## src/rtl/mandel_pkg.sv

```systemverilog
// Shared types, defaults and the colour mapping for the Mandelbrot pixel scheduler.
package mandel_pkg;

    typedef logic signed [31:0] fixed_t;

    localparam int unsigned FRAC_BITS    = 22;
    localparam int unsigned SCREEN_W_DEF = 160;
    localparam int unsigned SCREEN_H_DEF = 120;

    typedef enum logic [1:0] {IDLE, RUN, DRAIN, DONE} state_t;

    // Points that never escape are painted black; others cycle through 8 colours.
    function automatic logic [2:0] colour_of(input logic [31:0] iter, input logic [31:0] max_iter);
        colour_of = (iter == max_iter) ? 3'b000 : iter[2:0];
    endfunction

endpackage

```

## src/rtl/mandel_pixel_scheduler_if.sv

```systemverilog
// Engine-array bus: dispatch pulses with a shared coordinate bus, and result handshake.
interface mandel_pixel_scheduler_if #(
    parameter int unsigned NUM_ENG = 4,
    parameter int unsigned ITER_W  = 8
);
    logic [NUM_ENG-1:0]        eng_start;
    mandel_pkg::fixed_t        eng_cx;
    mandel_pkg::fixed_t        eng_cy;
    logic [NUM_ENG-1:0]        eng_idle;
    logic [NUM_ENG-1:0]        eng_res_valid;
    logic [NUM_ENG*ITER_W-1:0] eng_res_iter;
    logic [NUM_ENG-1:0]        eng_res_ack;

    modport master (
        output eng_start, eng_cx, eng_cy, eng_res_ack,
        input  eng_idle, eng_res_valid, eng_res_iter
    );

    modport slave (
        input  eng_start, eng_cx, eng_cy, eng_res_ack,
        output eng_idle, eng_res_valid, eng_res_iter
    );
endinterface

```

## src/rtl/rr_arbiter.sv

```systemverilog
// Round-robin arbiter: one-hot grant to the first requester at or after ptr.
module rr_arbiter #(
    parameter int unsigned N    = 4,
    parameter int unsigned PtrW = (N > 1) ? $clog2(N) : 1
) (
    input  logic [N-1:0]    req,
    input  logic [PtrW-1:0] ptr,
    output logic [N-1:0]    grant
);
    int unsigned idx;
    logic        found;

    // Scan upward from ptr with wrap-around; first requester wins.
    always_comb begin
        grant = '0;
        found = 1'b0;
        idx   = 0;
        for (int unsigned k = 0; k < N; k++) begin
            idx = (32'(ptr) + k) % N;
            if (!found && req[idx]) begin
                grant[idx] = 1'b1;
                found      = 1'b1;
            end
        end
    end
endmodule

```

## src/rtl/mandel_pixel_scheduler.sv

```systemverilog
// Walks the pixel raster, dispatches coordinates to idle engines and turns results into plots.
module mandel_pixel_scheduler
    import mandel_pkg::*;
#(
    parameter int unsigned NUM_ENG  = 4,
    parameter int unsigned SCREEN_W = SCREEN_W_DEF,
    parameter int unsigned SCREEN_H = SCREEN_H_DEF,
    parameter int unsigned ITER_W   = 8,
    parameter int unsigned MAX_ITER = 255
) (
    input  logic                            clk,
    input  logic                            rst,
    input  logic                            start,
    input  fixed_t                          xmin,
    input  fixed_t                          ymax,
    input  fixed_t                          dx,
    input  fixed_t                          dy,
    output logic                            done,
    mandel_pixel_scheduler_if.master        eng,
    output logic [8:0]                      vga_x,
    output logic [7:0]                      vga_y,
    output logic [2:0]                      vga_colour,
    output logic                            vga_plot
);
    localparam int unsigned PtrW = (NUM_ENG > 1) ? $clog2(NUM_ENG) : 1;

    state_t             state_q, state_d;
    fixed_t             xmin_q, ymax_q, dx_q, dy_q;
    fixed_t             cur_cx_q, cur_cy_q, hold_cx_q, hold_cy_q;
    logic [8:0]         x_q;
    logic [7:0]         y_q;
    logic [NUM_ENG-1:0] busy_q, ack_q, disp, req, grant;
    logic [16:0]        tag_q [NUM_ENG];
    logic [PtrW-1:0]    ptr_q, grant_idx;
    logic [2:0]         grant_colour;
    logic               dispatching, grant_any, eol, last_pixel, arb_en, can_start;

    assign eol         = (x_q == 9'(SCREEN_W - 1));
    assign last_pixel  = eol && (y_q == 8'(SCREEN_H - 1));
    assign dispatching = |disp;
    assign grant_any   = |grant;
    assign can_start   = (state_q == IDLE || state_q == DONE) && start;
    // An engine being acked this cycle is still busy, so it cannot be re-granted.
    assign arb_en      = (state_q == RUN || state_q == DRAIN) && !rst;
    assign req         = arb_en ? (busy_q & eng.eng_res_valid & ~ack_q) : '0;

    assign eng.eng_start   = disp;
    assign eng.eng_cx      = dispatching ? cur_cx_q : hold_cx_q;
    assign eng.eng_cy      = dispatching ? cur_cy_q : hold_cy_q;
    assign eng.eng_res_ack = ack_q;
    assign done            = (state_q == DONE);

    rr_arbiter #(
        .N    (NUM_ENG),
        .PtrW (PtrW)
    ) u_res_arb (
        .req   (req),
        .ptr   (ptr_q),
        .grant (grant)
    );

    // Pick the lowest-index engine that is idle and not waiting on a result.
    always_comb begin
        disp = '0;
        if (state_q == RUN && !rst) begin
            for (int i = int'(NUM_ENG) - 1; i >= 0; i--) begin
                if (eng.eng_idle[i] && !busy_q[i]) begin
                    disp    = '0;
                    disp[i] = 1'b1;
                end
            end
        end
    end

    // Encode the granted engine and map its iteration count to a colour.
    always_comb begin
        grant_idx = '0;
        for (int unsigned i = 0; i < NUM_ENG; i++) begin
            if (grant[i]) grant_idx = PtrW'(i);
        end
        grant_colour = colour_of(32'(eng.eng_res_iter[grant_idx*ITER_W +: ITER_W]),
                                 32'(MAX_ITER));
    end

    // Frame sequencing.
    always_comb begin
        state_d = state_q;
        case (state_q)
            IDLE, DONE: if (start) state_d = RUN;
            RUN:        if (dispatching && last_pixel) state_d = DRAIN;
            DRAIN:      if (busy_q == '0 && !vga_plot) state_d = DONE;
            default:    state_d = IDLE;
        endcase
    end

    // State, raster walk, engine bookkeeping and the registered plot port.
    always_ff @(posedge clk) begin
        if (rst) begin
            state_q    <= IDLE;
            xmin_q     <= '0;
            ymax_q     <= '0;
            dx_q       <= '0;
            dy_q       <= '0;
            cur_cx_q   <= '0;
            cur_cy_q   <= '0;
            hold_cx_q  <= '0;
            hold_cy_q  <= '0;
            x_q        <= '0;
            y_q        <= '0;
            busy_q     <= '0;
            ack_q      <= '0;
            ptr_q      <= '0;
            vga_plot   <= 1'b0;
            vga_x      <= '0;
            vga_y      <= '0;
            vga_colour <= '0;
            for (int unsigned i = 0; i < NUM_ENG; i++) tag_q[i] <= '0;
        end else begin
            state_q  <= state_d;
            ack_q    <= grant;
            vga_plot <= grant_any;
            busy_q   <= (busy_q & ~ack_q) | disp;
            if (grant_any) begin
                {vga_x, vga_y} <= tag_q[grant_idx];
                vga_colour     <= grant_colour;
                ptr_q          <= PtrW'((32'(grant_idx) + 32'd1) % NUM_ENG);
            end
            if (can_start) begin
                xmin_q   <= xmin;
                ymax_q   <= ymax;
                dx_q     <= dx;
                dy_q     <= dy;
                cur_cx_q <= xmin;
                cur_cy_q <= ymax;
                x_q      <= '0;
                y_q      <= '0;
            end else if (dispatching) begin
                hold_cx_q <= cur_cx_q;
                hold_cy_q <= cur_cy_q;
                for (int unsigned i = 0; i < NUM_ENG; i++) begin
                    if (disp[i]) tag_q[i] <= {x_q, y_q};
                end
                if (eol) begin
                    x_q      <= '0;
                    cur_cx_q <= xmin_q;
                    y_q      <= y_q + 8'd1;
                    cur_cy_q <= cur_cy_q - dy_q;
                end else begin
                    x_q      <= x_q + 9'd1;
                    cur_cx_q <= cur_cx_q + dx_q;
                end
            end
        end
    end
endmodule

```

## src/flat_wrapper.sv

```systemverilog
// flat-port wrapper written by rule: the top's interface ports become plain ports
module mandel_pixel_scheduler_flat import mandel_pkg::*;
#(
    parameter int unsigned NUM_ENG  = 4,
    parameter int unsigned SCREEN_W = SCREEN_W_DEF,
    parameter int unsigned SCREEN_H = SCREEN_H_DEF,
    parameter int unsigned ITER_W   = 8,
    parameter int unsigned MAX_ITER = 255
)
  (clk, rst, start, xmin, ymax, dx, dy, done, vga_x, vga_y, vga_colour, vga_plot, eng_eng_start, eng_eng_cx, eng_eng_cy, eng_eng_res_ack, eng_eng_idle, eng_eng_res_valid, eng_eng_res_iter);
  mandel_pixel_scheduler_if #(.NUM_ENG(NUM_ENG), .ITER_W(ITER_W)) eng_i ();
  input  logic clk;
  input  logic rst;
  input  logic start;
  input  fixed_t xmin;
  input  fixed_t ymax;
  input  fixed_t dx;
  input  fixed_t dy;
  output logic done;
  output logic [8:0] vga_x;
  output logic [7:0] vga_y;
  output logic [2:0] vga_colour;
  output logic vga_plot;
  output wire logic [$bits(eng_i.eng_start)-1:0] eng_eng_start;
  output wire logic [$bits(eng_i.eng_cx)-1:0] eng_eng_cx;
  output wire logic [$bits(eng_i.eng_cy)-1:0] eng_eng_cy;
  output wire logic [$bits(eng_i.eng_res_ack)-1:0] eng_eng_res_ack;
  input wire logic [$bits(eng_i.eng_idle)-1:0] eng_eng_idle;
  input wire logic [$bits(eng_i.eng_res_valid)-1:0] eng_eng_res_valid;
  input wire logic [$bits(eng_i.eng_res_iter)-1:0] eng_eng_res_iter;
  assign eng_eng_start = eng_i.eng_start;
  assign eng_eng_cx = eng_i.eng_cx;
  assign eng_eng_cy = eng_i.eng_cy;
  assign eng_eng_res_ack = eng_i.eng_res_ack;
  assign eng_i.eng_idle = eng_eng_idle;
  assign eng_i.eng_res_valid = eng_eng_res_valid;
  assign eng_i.eng_res_iter = eng_eng_res_iter;
  mandel_pixel_scheduler #(.NUM_ENG(NUM_ENG), .SCREEN_W(SCREEN_W), .SCREEN_H(SCREEN_H), .ITER_W(ITER_W), .MAX_ITER(MAX_ITER)) u_core (.clk(clk), .rst(rst), .start(start), .xmin(xmin), .ymax(ymax), .dx(dx), .dy(dy), .done(done), .eng(eng_i), .vga_x(vga_x), .vga_y(vga_y), .vga_colour(vga_colour), .vga_plot(vga_plot));
endmodule
```

## config.mk

```make
export PLATFORM = asap7
export DESIGN_NAME = mandel_pixel_scheduler_flat
export DESIGN_NICKNAME = d
export VERILOG_FILES = /design/src/rtl/mandel_pkg.sv /design/src/rtl/mandel_pixel_scheduler_if.sv /design/src/rtl/rr_arbiter.sv /design/src/rtl/mandel_pixel_scheduler.sv /design/src/flat_wrapper.sv
export SDC_FILE = /design/constraint.sdc
export NUM_CORES = 1
export LEC_CHECK = 0
export BUFFER_PORTS_ARGS = -buffer_cell BUFx2_ASAP7_75t_R
export CORE_MARGIN = 3
export CORE_UTILIZATION = 50
export CORNER = BC
export DETAILED_ROUTE_END_ITERATION = 8
export PLACE_DENSITY_LB_ADDON = 0.1
export SLEW_MARGIN = 20
export SYNTH_ARGS = -nofsm -noshare
export SYNTH_HDL_FRONTEND = slang
export SYNTH_HIERARCHICAL = 1
export SYNTH_MINIMUM_KEEP_SIZE = 0
export SYNTH_SLANG_ARGS = --single-unit
```

## constraint.sdc

```tcl
# times in ps, capacitances in fF
create_clock -name clk -period 1345 [get_ports clk]
set_input_delay 336.25 -clock clk [delete_from_list [all_inputs] [get_ports clk]]
set_output_delay 336.25 -clock clk [all_outputs]
set_load 5 [all_outputs]
```

==> impl_metrics.tcl, run 1 <==
set metrics [dict create \
    internal-power_uw 754 \
    finalSetupTns_ps 0 \
    syn_area_um2 277 \
    swShare 0.291 \
    dr_total_vias 19600 \
    p_seq_frac 0.412 \
    rr_worst_depth 14 \
    critPathKind "in2out" \
    totalPowerFinal_mw 1.06 \
    io_buffers 264 \
    clkPwrFrac 0.304 \
    rrSetupSlack_ps 853 \
    clockBufferDepth 3 \
    holdCritPathClass "reg2reg" \
    grt_pass1_wl_um 10100 \
    period_needed_ps 982 \
    setup_viol 0 \
    synth_top_cell_by_area "DFFHQNx1" \
    io_pins 265 \
    switchingPower_uw 310 \
    m2Wirelength_um 2550 \
    vias_per_cell 8.01 \
    ys_async_sr_fraction 0 \
    maxCapViolations 0 \
    routedWlPerCell_um 2.78 \
    skew_ps 9.30 \
    worstPathArrival_ps 646 \
    dieArea_um2 872 \
    synthCells 2124 \
    ys.flop_type "DFFHQNx1" \
    drive_gt1_frac 0.452 \
    final_core_util 0.549 \
    crit_chain "BUFx2 -> OR3x1 -> OR2x4 -> BUFx3 -> NAND2x1 -> OA21x2 -> BUFx2" \
    power_density_nw_per_um2 3550 \
    hold_end "u_core/xmin_q[28]$_SDFFE_PP0P_" \
    vdd_ir_drop_max_v 0.00119 \
    cts_hold_buffers 0 \
    highest_layer "M5" \
    cts.sinks 342 \
    timing.final.ws_setup_ps 363 \
    final_hold_viol_count 0 \
    cts_buffers 20 \
    drt_iter0_markers 459 \
    synth_cell_types 41 \
    drt_first_pass_iters 4 \
    rsz0062_at_grt "false" \
    coreArea_um2 545 \
    gr-usage-all-layers 0.0897 \
    max_stage_delay_ps 49 \
    startpoint_type "primary input" \
    p_leak_nw 202 \
    m3_length_um 3130 \
    hold_depth 1 \
    clk_latency_ps 73 \
    path_common_cell "BUFx2" \
    critPathSlowestCell "BUFx3" \
    worstReg2RegEnd "u_core/vga_colour[2]$_SDFFE_PP0P_" \
    postCtsSetupRepairBufs 0 \
    overflow 0 \
    ant_nets 0 \
    gp_congestion 0.581 \
    grt_pass1_vias 18000 \
    max_slew_margin 0.272 \
    fillers 2847 \
    tightest_slew_ps 233 \
    syn-num-nets 2297 \
    wl_um 6800 \
    status "complete, no violations" \
    antenna_cells 0 \
    hpwl_um 4980 \
    synth_warnings 34 \
    start_util 0.507 \
    wl_m4_um 681 \
    fp.dieH_um 29.5 \
    fp.dieW_um 29.5 \
    root_buffer "BUFx8" \
    rr_startpoint "u_core/state_q[1]$_SDFFE_PP0P_" \
    syn_avg_cell_area_um2 0.130 \
    crit_path_end_kind "output pin" \
    nNetsFinal 2433 \
    syn_to_final_growth_pct 8.30 \
    layout_worst_path_cycle_share 0.730 \
    crit_required_ps 1009 \
    cts_tree "built" \
    min_from "u_core/xmin_q[28]$_SDFFE_PP0P_" \
    fmax_ghz 1.02 \
    place_ws_ps 400 \
    grt_max_degree 189 \
    synth_top_area_share 0.360 \
    row_count 86 \
    drc 0 \
    synth-seq-area-share 0.360 \
    drv_slew 0 \
    htreeDepth 1 \
    clkTransAtPathRegs_ps 14 \
    ctsResizeCount 0 \
    path_max_fanout 63 \
    dp_cells 2409 \
    comb_power_share 0.284 \
    finalNonFillerCells 2446 \
    synthTopCellsByArea "DFFHQNx1, OA211x2, NAND2x1" \
    ys_ff_latch 342 \
]
-- critical path: cells and delay by family --
kind / cells / cell delay [ps]
AO/OA/AOI/OAI: 1 / 20
buffers and inverters: 3 / 86
AND/OR/NAND/NOR: 3 / 111
-- worst max-delay path by stage --
stage | start | endpoint | slack, ps | cells after the start
4_1_cts | rst | eng_eng_cy[7] | 400 | 7
3_5_place_dp | rst | eng_eng_cy[3] | 400 | 7
3_3_place_gp | rst | eng_eng_cy[11] | 409 | 7
5_1_grt | rst | eng_eng_cy[17] | 353 | 7
6_report | rst | eng_eng_cy[17] | 363 | 7
2_1_floorplan | rst | eng_eng_start[2] | 485 | 9
-- synthesized netlist by cell type (11+ instances only) --
| cell type | number |
|---|---|
| AND2x2 | 175 |
| AND3x1 | 44 |
| AO21x1 | 88 |
| AO22x1 | 11 |
| AO32x1 | 26 |
| AOI21x1 | 43 |
| BUFx2 | 148 |
| DFFHQNx1 | 342 |
| INVx1 | 148 |
| MAJx2 | 55 |
| NAND2x1 | 196 |
| NOR2x1 | 47 |
| OA211x2 | 161 |
| OA21x2 | 124 |
| OA222x2 | 12 |
| OAI21x1 | 116 |
| OR2x2 | 42 |
| OR3x1 | 132 |
| XNOR2x2 | 78 |
| XOR2x2 | 51 |
-- through the flow --
stage                     hold slack, ps  area (µm²)
after CTS                           40.5         299
after global placement              39.7         290
after floorplan                     38.6         277
after global routing                41.7         300
after detailed placement            39.8         290
final                               39.8         300
-- cell usage in the layout, fill, tap and decap left out, types with 4 or more instances in the layout --
master    netlist  final
DFFHQNx1      342    342
BUFx2         148    264
NAND2x1       196    195
AND2x2        175    175
OA211x2       161    161
INVx1         148    147
OR3x1         132    132
OA21x2        124    124
OAI21x1       116    116
AO21x1         88     88
XNOR2x2        78     78
MAJx2          55     55
XOR2x2         51     51
NOR2x1         47     47
AND3x1         44     44
AOI21x1        43     43
OR2x2          42     41
AO32x1         26     26
BUFx16f         0     18
OA222x2        12     12
AO22x1         11     11
AND4x1          9      9
AO221x1         9      9
OR4x1           7      7
AND5x1          6      6
OAI22x1         6      6
BUFx4f          0      5
INVx3           1      5
OR5x1           5      5
AOI211x1        5      5
AO222x2         4      4
OA22x2          4      4
BUFx3           8      4
-- metal layers --
layer / up-vias / global-route usage
M7: - / 0
M6: 0 / 0
M5: 0 / 0.0339
M4: 237 / 0.0350
M3: 954 / 0.176
M2: 10800 / 0.193
M1: 7581 / -
-- power groups by stage --
stage,logic [mW],registers (mW),clock network (mW)
2_1_floorplan,0.263,0.445,0
3_3_place_gp,0.298,0.451,0
3_5_place_dp,0.300,0.451,0
6_report,0.302,0.439,0.324
5_1_grt,0.314,0.439,0.337
4_1_cts,0.301,0.439,0.327
-- registers in the layout, summed over array words and instances (netlist names), 9 cells and up --
register	cells
u_core/hold_cy_q	32
u_core/dx_q	32
u_core/xmin_q	32
u_core/hold_cx_q	32
u_core/cur_cy_q	32
u_core/dy_q	32
u_core/vga_x	9
u_core/x_q	9
u_core/cur_cx_q	32
u_core/tag_q	68
-- cells by family (layout without fill, tap and decap cells) --
| kind of cell | count (synthesis) | count (layout) | share of synthesized area |
|---|---|---|---|
| simple gates | 664 | 664 | 0.212 |
| compound gates | 622 | 622 | 0.257 |
| flops | 342 | 342 | 0.360 |
| buf+inv | 307 | 457 | 0.0662 |
| xor+xnor | 132 | 132 | 0.0767 |
| fa+ha+maj | 57 | 57 | 0.0276 |
-- area by class of cell --
cell class                 instances  area, µm²  share of cell area
tap                              172       5.02              0.0167
timing repair buffer             272       20.4              0.0679
clock inverter                     6       1.12             0.00375
inverter                         149       6.58              0.0219
clock buffer                      30       8.14              0.0271
multi-input combinational       1475        159               0.530
sequential                       342       99.7               0.333
Note: power is estimated with default switching activity, not from simulation.
==> inputs of run 2 (changes only) <==
- clock period: 1345 -> 920 ps (I/O delays scaled with it)
==> run 2 against run 1 <==
The run now ends with max-slew violations unresolved; utilization down 0.40 points; setup slack worse by 180 ps; clock power up 28%; cell count down 0.20%; routed wire length down 0.24%; design area down 0.73%.
==> impl_metrics.tcl, run 2 (same netlist as run 1, synthesis figures left out) <==
set metrics [dict create \
    status "complete, but fails checks" \
    violations "max-slew violations" \
    startpoint_type "primary input" \
    drive_gt1_frac 0.450 \
    postCtsSetupRepairBufs 0 \
    m3_length_um 3100 \
    critPathKind "in2out" \
    io_buffers 264 \
    largest_reg_flops 68 \
    totalPowerFinal_mw 1.50 \
    path_max_fanout 83 \
    rsz0062_at_grt "false" \
    fp.dieH_um 29.5 \
    start_util 0.507 \
    crit_chain "BUFx2 -> OR3x1 -> OR2x4 -> NAND2x1 -> OA21x2 -> BUFx2" \
    period_needed_ps 741 \
    crit_required_ps 690 \
    drc 0 \
    layout_worst_path_cycle_share 0.806 \
    dieArea_um2 872 \
    htreeDepth 1 \
    hpwl_um 4990 \
    gp_congestion 0.573 \
    final_hold_viol_count 0 \
    gr-usage-all-layers 0.0898 \
    tightest_slew_ps 330 \
    holdCritPathClass "reg2reg" \
    p_leak_nw 200 \
    cts.sinks 342 \
    row_count 86 \
    cts_tree "built" \
    cts_hold_buffers 0 \
    overflow 0 \
    vdd_ir_drop_max_v 0.00170 \
    power_density_nw_per_um2 5030 \
    worstPathArrival_ps 511 \
    finalSetupTns_ps 0 \
    ant_nets 0 \
    clkTransAtPathRegs_ps 15 \
    fp.dieW_um 29.5 \
    skew_ps 11.5 \
    grt_pass1_wl_um 10100 \
    layout_common_cells "DFFHQNx1, BUFx2, NAND2x1, AND2x2, OA211x2" \
    m2Wirelength_um 2510 \
    drt_iter0_markers 611 \
    grt_max_degree 151 \
    grt_pass1_vias 18000 \
    regMostFlops "u_core/tag_q" \
    dr_total_vias 19700 \
    fmax_ghz 1.35 \
    max_slew_margin -0.0308 \
    fin_worst_hold_slack_ps 40.1 \
    io_pins 265 \
    drv_slew 17 \
    crit_path_end_kind "output pin" \
    critPathSlowestCell "OR2x4" \
    antenna_cells 0 \
    maxCapViolations 0 \
    path_common_cell "BUFx2" \
    max_stage_delay_ps 48 \
    nNetsFinal 2431 \
    fillers 2903 \
    wl_um 6780 \
    path_buf_inv 2 \
    clockBufferDepth 3 \
    final_common_cell "DFFHQNx1" \
    ctsResizeCount 0 \
    crit_family "simple AND/OR/NAND/NOR gates" \
    root_buffer "BUFx8" \
    coreArea_um2 545 \
    cts_buffers 19 \
    wl_m4_um 733 \
    setup_viol 0 \
    drt_first_pass_iters 4 \
    clk_latency_ps 74 \
    vias_per_cell 8.05 \
    routedWlPerCell_um 2.78 \
    syn_to_final_growth_pct 7.50 \
]
[run 2: final timing paths]
path | from | endpoint | slack, ps | cells after the start
max | rst | eng_eng_cx[1] | 179 | 6
min reg2reg | u_core/xmin_q[23]$_SDFFE_PP0P_ | u_core/xmin_q[23]$_SDFFE_PP0P_ | 40 | 1
max reg2reg | u_core/state_q[1]$_SDFFE_PP0P_ | u_core/vga_colour[1]$_SDFFE_PP0P_ | 424 | 14
min | u_core/xmin_q[23]$_SDFFE_PP0P_ | u_core/xmin_q[23]$_SDFFE_PP0P_ | 40 | 1
[run 2: final cells by class]
cell class                 instances  area [µm²]  area share
clock buffer                      27        6.85      0.0230
clock inverter                     5       0.467     0.00157
inverter                         149        6.58      0.0221
multi-input combinational       1475         159       0.534
sequential                       342        99.7       0.335
tap                              172        5.02      0.0169
timing repair buffer             271        20.1      0.0675
[run 2: layer usage]
metal	part of all wire	vias to the layer above	track usage
M7	0	-	0
M6	0	0	0
M5	0.065	0	0.0341
M4	0.11	238	0.0368
M3	0.46	1029	0.174
M2	0.37	10800	0.193
M1	-	7574	-
[run 2: metrics by stage]
stage	std cells	util	cell area [µm²]	worst slack [ps]
after CTS	2441	0.545	297	198
after global routing	2441	0.545	297	184
final	2441	0.545	297	179
after global placement	2409	0.532	290	200
after floorplan	2124	-	277	273
after detailed placement	2409	0.532	290	198
[run 2: report_power, final]
group | switching (mW) | internal [mW] | total, mW
Clock | 0.203 | 0.211 | 0.414
Sequential | 0.0361 | 0.605 | 0.641
Combinational | 0.198 | 0.243 | 0.442
==> inputs of run 3 (changes only) <==
- ABC_AREA: default -> 1
- clock period: 920 -> 670 ps (I/O delays scaled with it)
==> run 3 against run 2 <==
The flow now finishes without violations; setup slack lost 140 ps; via count grew 14%; utilization grew 0.57 points.
==> impl_metrics.tcl, run 3 <==
set metrics [dict create \
    io_buffers 264 \
    crit_path_end_kind "output pin" \
    synth_top_area_share 0.322 \
    drv_slew 0 \
    crit_required_ps 502 \
    critical_path_cell_count 9 \
    gp_congestion 0.598 \
    final_core_util 0.551 \
    ys_ff_latch 342 \
    drive_gt1_frac 0.302 \
    path_buf_inv 4 \
    vias_per_cell 7.59 \
    clkTransAtPathRegs_ps 15 \
    hpwl_um 6020 \
    period_needed_ps 634 \
    dr_total_vias 22300 \
    cts.sinks 342 \
    rsz0062_at_grt "false" \
    ctsResizeCount 0 \
    finalNonFillerCells 2943 \
    vdd_ir_drop_max_v 0.00301 \
    dp_cells 2906 \
    dieArea_um2 954 \
    tightest_slew_ps 229 \
    grt_pass1_wl_um 11600 \
    internal-power_mw 1.79 \
    wl_um 7750 \
    grt_max_degree 81 \
    clkPwrFrac 0.225 \
    syn_to_final_growth_pct 8.57 \
    power_density_nw_per_um2 8790 \
    regMostFlops "u_core/tag_q" \
    coreArea_um2 610 \
    synthCells 2566 \
    crit_chain "BUFx4 -> INVx3 -> AND3x4 -> OAI21x1 -> NAND2x2 -> BUFx6f -> NOR2x1 -> AO21x2 -> BUFx2" \
    ant_nets 0 \
    nNetsFinal 2920 \
    yosysMostFrequentCell "INVx1" \
    syn_avg_cell_area_um2 0.121 \
    holdCritPathClass "reg2reg" \
    cts_tree "built" \
    gr-usage-all-layers 0.0939 \
    final_common_cell "INVx1" \
    fp.dieW_um 30.9 \
    fillers 3291 \
    synthTopCellsByArea "DFFHQNx1, AOI21x1, NOR2x1" \
    cts_hold_buffers 0 \
    drc 0 \
    synth-seq-area-share 0.322 \
    setup_viol 0 \
    final_hold_viol_count 0 \
    switchingPower_mw 1.16 \
    root_buffer "BUFx8" \
    max_stage_delay_ps 54 \
    critPathSlowestCell "NAND2x2" \
    cts_buffers 20 \
    overflow 0 \
    row_count 91 \
    clk_latency_ps 74 \
    p_seq_frac 0.327 \
    ys.flop_type "DFFHQNx1" \
    postCtsSetupRepairBufs 0 \
    path_max_fanout 39 \
    hold_depth 1 \
    max_slew_margin 0.283 \
    io_pins 265 \
    ys_async_sr_fraction 0 \
    drt_first_pass_iters 4 \
    clockBufferDepth 3 \
    startpoint_type "primary input" \
    synth_warnings 34 \
    finalSetupTns_ps 0 \
    syn_area_um2 310 \
    synth_top_cell_by_area "DFFHQNx1" \
    swShare 0.393 \
    comb_power_share 0.448 \
    fp.dieH_um 30.9 \
    syn-num-nets 2739 \
    fin_worst_hold_slack_ps 33.7 \
    p_leak_nw 212 \
    skew_ps 9.27 \
    routedWlPerCell_um 2.63 \
    antenna_cells 0 \
    critPathKind "in2out" \
    layout_worst_path_cycle_share 0.946 \
    drt_iter0_markers 258 \
    start_util 0.508 \
    grt_pass1_vias 20600 \
    crit_family "simple AND/OR/NAND/NOR gates" \
    ys_top_cells_by_count "INVx1, DFFHQNx1, AOI21x1, NOR2x1, OA21x2" \
    worstPathArrival_ps 466 \
    htreeDepth 1 \
    status "complete, no violations" \
    totalPowerFinal_mw 2.96 \
    fmax_ghz 1.58 \
    largest_reg_flops 68 \
    layout_common_cells "INVx1, DFFHQNx1, BUFx2, AOI21x1, NOR2x1" \
    maxCapViolations 0 \
    rr_worst_depth 9 \
    synth_cell_types 43 \
]
run 3: cell count changes in the layout (fill, tap and decap cells not counted), sizes merged, moves of 19 or more:
cell   previous run  this run
OA21            124       180
OA211           161         3
OR3             132         3
INV             154       394
AO21             88       173
NAND3             0        19
AO22             11        55
OAI21           116       176
OR2              42         9
AOI21            43       237
XNOR2            81        33
MAJ              55         6
NOR2             47       241
run 3: logic make-up after synthesis:
family,share of synthesized area
AOI/OAI and AO/OA,0.328
xor gates and xnor gates,0.0492
adders and majority gates,0.00386
buffers and inverters,0.0881
DFF,0.322
and+or+nand+nor,0.209
run 3: path summary, 6_finish.rpt:
check	slack (ps)	start	to
setup / recovery	36	rst	eng_eng_cx[30]
hold / removal	34	u_core/xmin_q[3]$_SDFFE_PP0P_	u_core/xmin_q[3]$_SDFFE_PP0P_
setup reg to reg	171	u_core/state_q[1]$_SDFFE_PP0P_	u_core/x_q[3]$_SDFFE_PP0P_
hold reg to reg	34	u_core/xmin_q[3]$_SDFFE_PP0P_	u_core/xmin_q[3]$_SDFFE_PP0P_
run 3: worst register-to-register path: stages (launching register included):
cell,delay [ps]
DFFHQNx1,47
INVx2,14
AND2x2,17
NOR2x1,10
BUFx3,36
AND2x4,47
NOR2x1,182
INVx2,89
AO21x1,35
NOR2x1,8
run 3: final cells by class:
cell class,instances,area (µm²),share of cell area
clock buffer,30,8.57,0.0255
sequential,342,99.7,0.297
multi-input combinational,1709,183,0.544
tap,182,5.31,0.0158
inverter,390,17.3,0.0514
clock inverter,6,1.04,0.00308
timing repair buffer,284,21.6,0.0642
run 3: power groups by stage:
stage	clock network (mW)	logic (mW)	registers (mW)
final	0.666	1.33	0.966
after global routing	0.694	1.39	0.970
after CTS	0.672	1.33	0.967
after detailed placement	0	1.32	0.993
after global placement	0	1.32	0.992
after floorplan	0	1.16	0.982
run 3: metal layers:
layer  track usage  wire, µm
M7               0         0
M6               0         0
M5          0.0269       358
M4          0.0370       916
M3           0.177      3400
M2           0.218      3080
run 3: stage by stage:
stage | setup WS, ps | instance area, µm²
floorplan | 155 | 310
global placement | 40.1 | 326
detailed placement | 32.0 | 326
CTS | 47.4 | 336
global route | 27.7 | 336
finish | 36.1 | 336
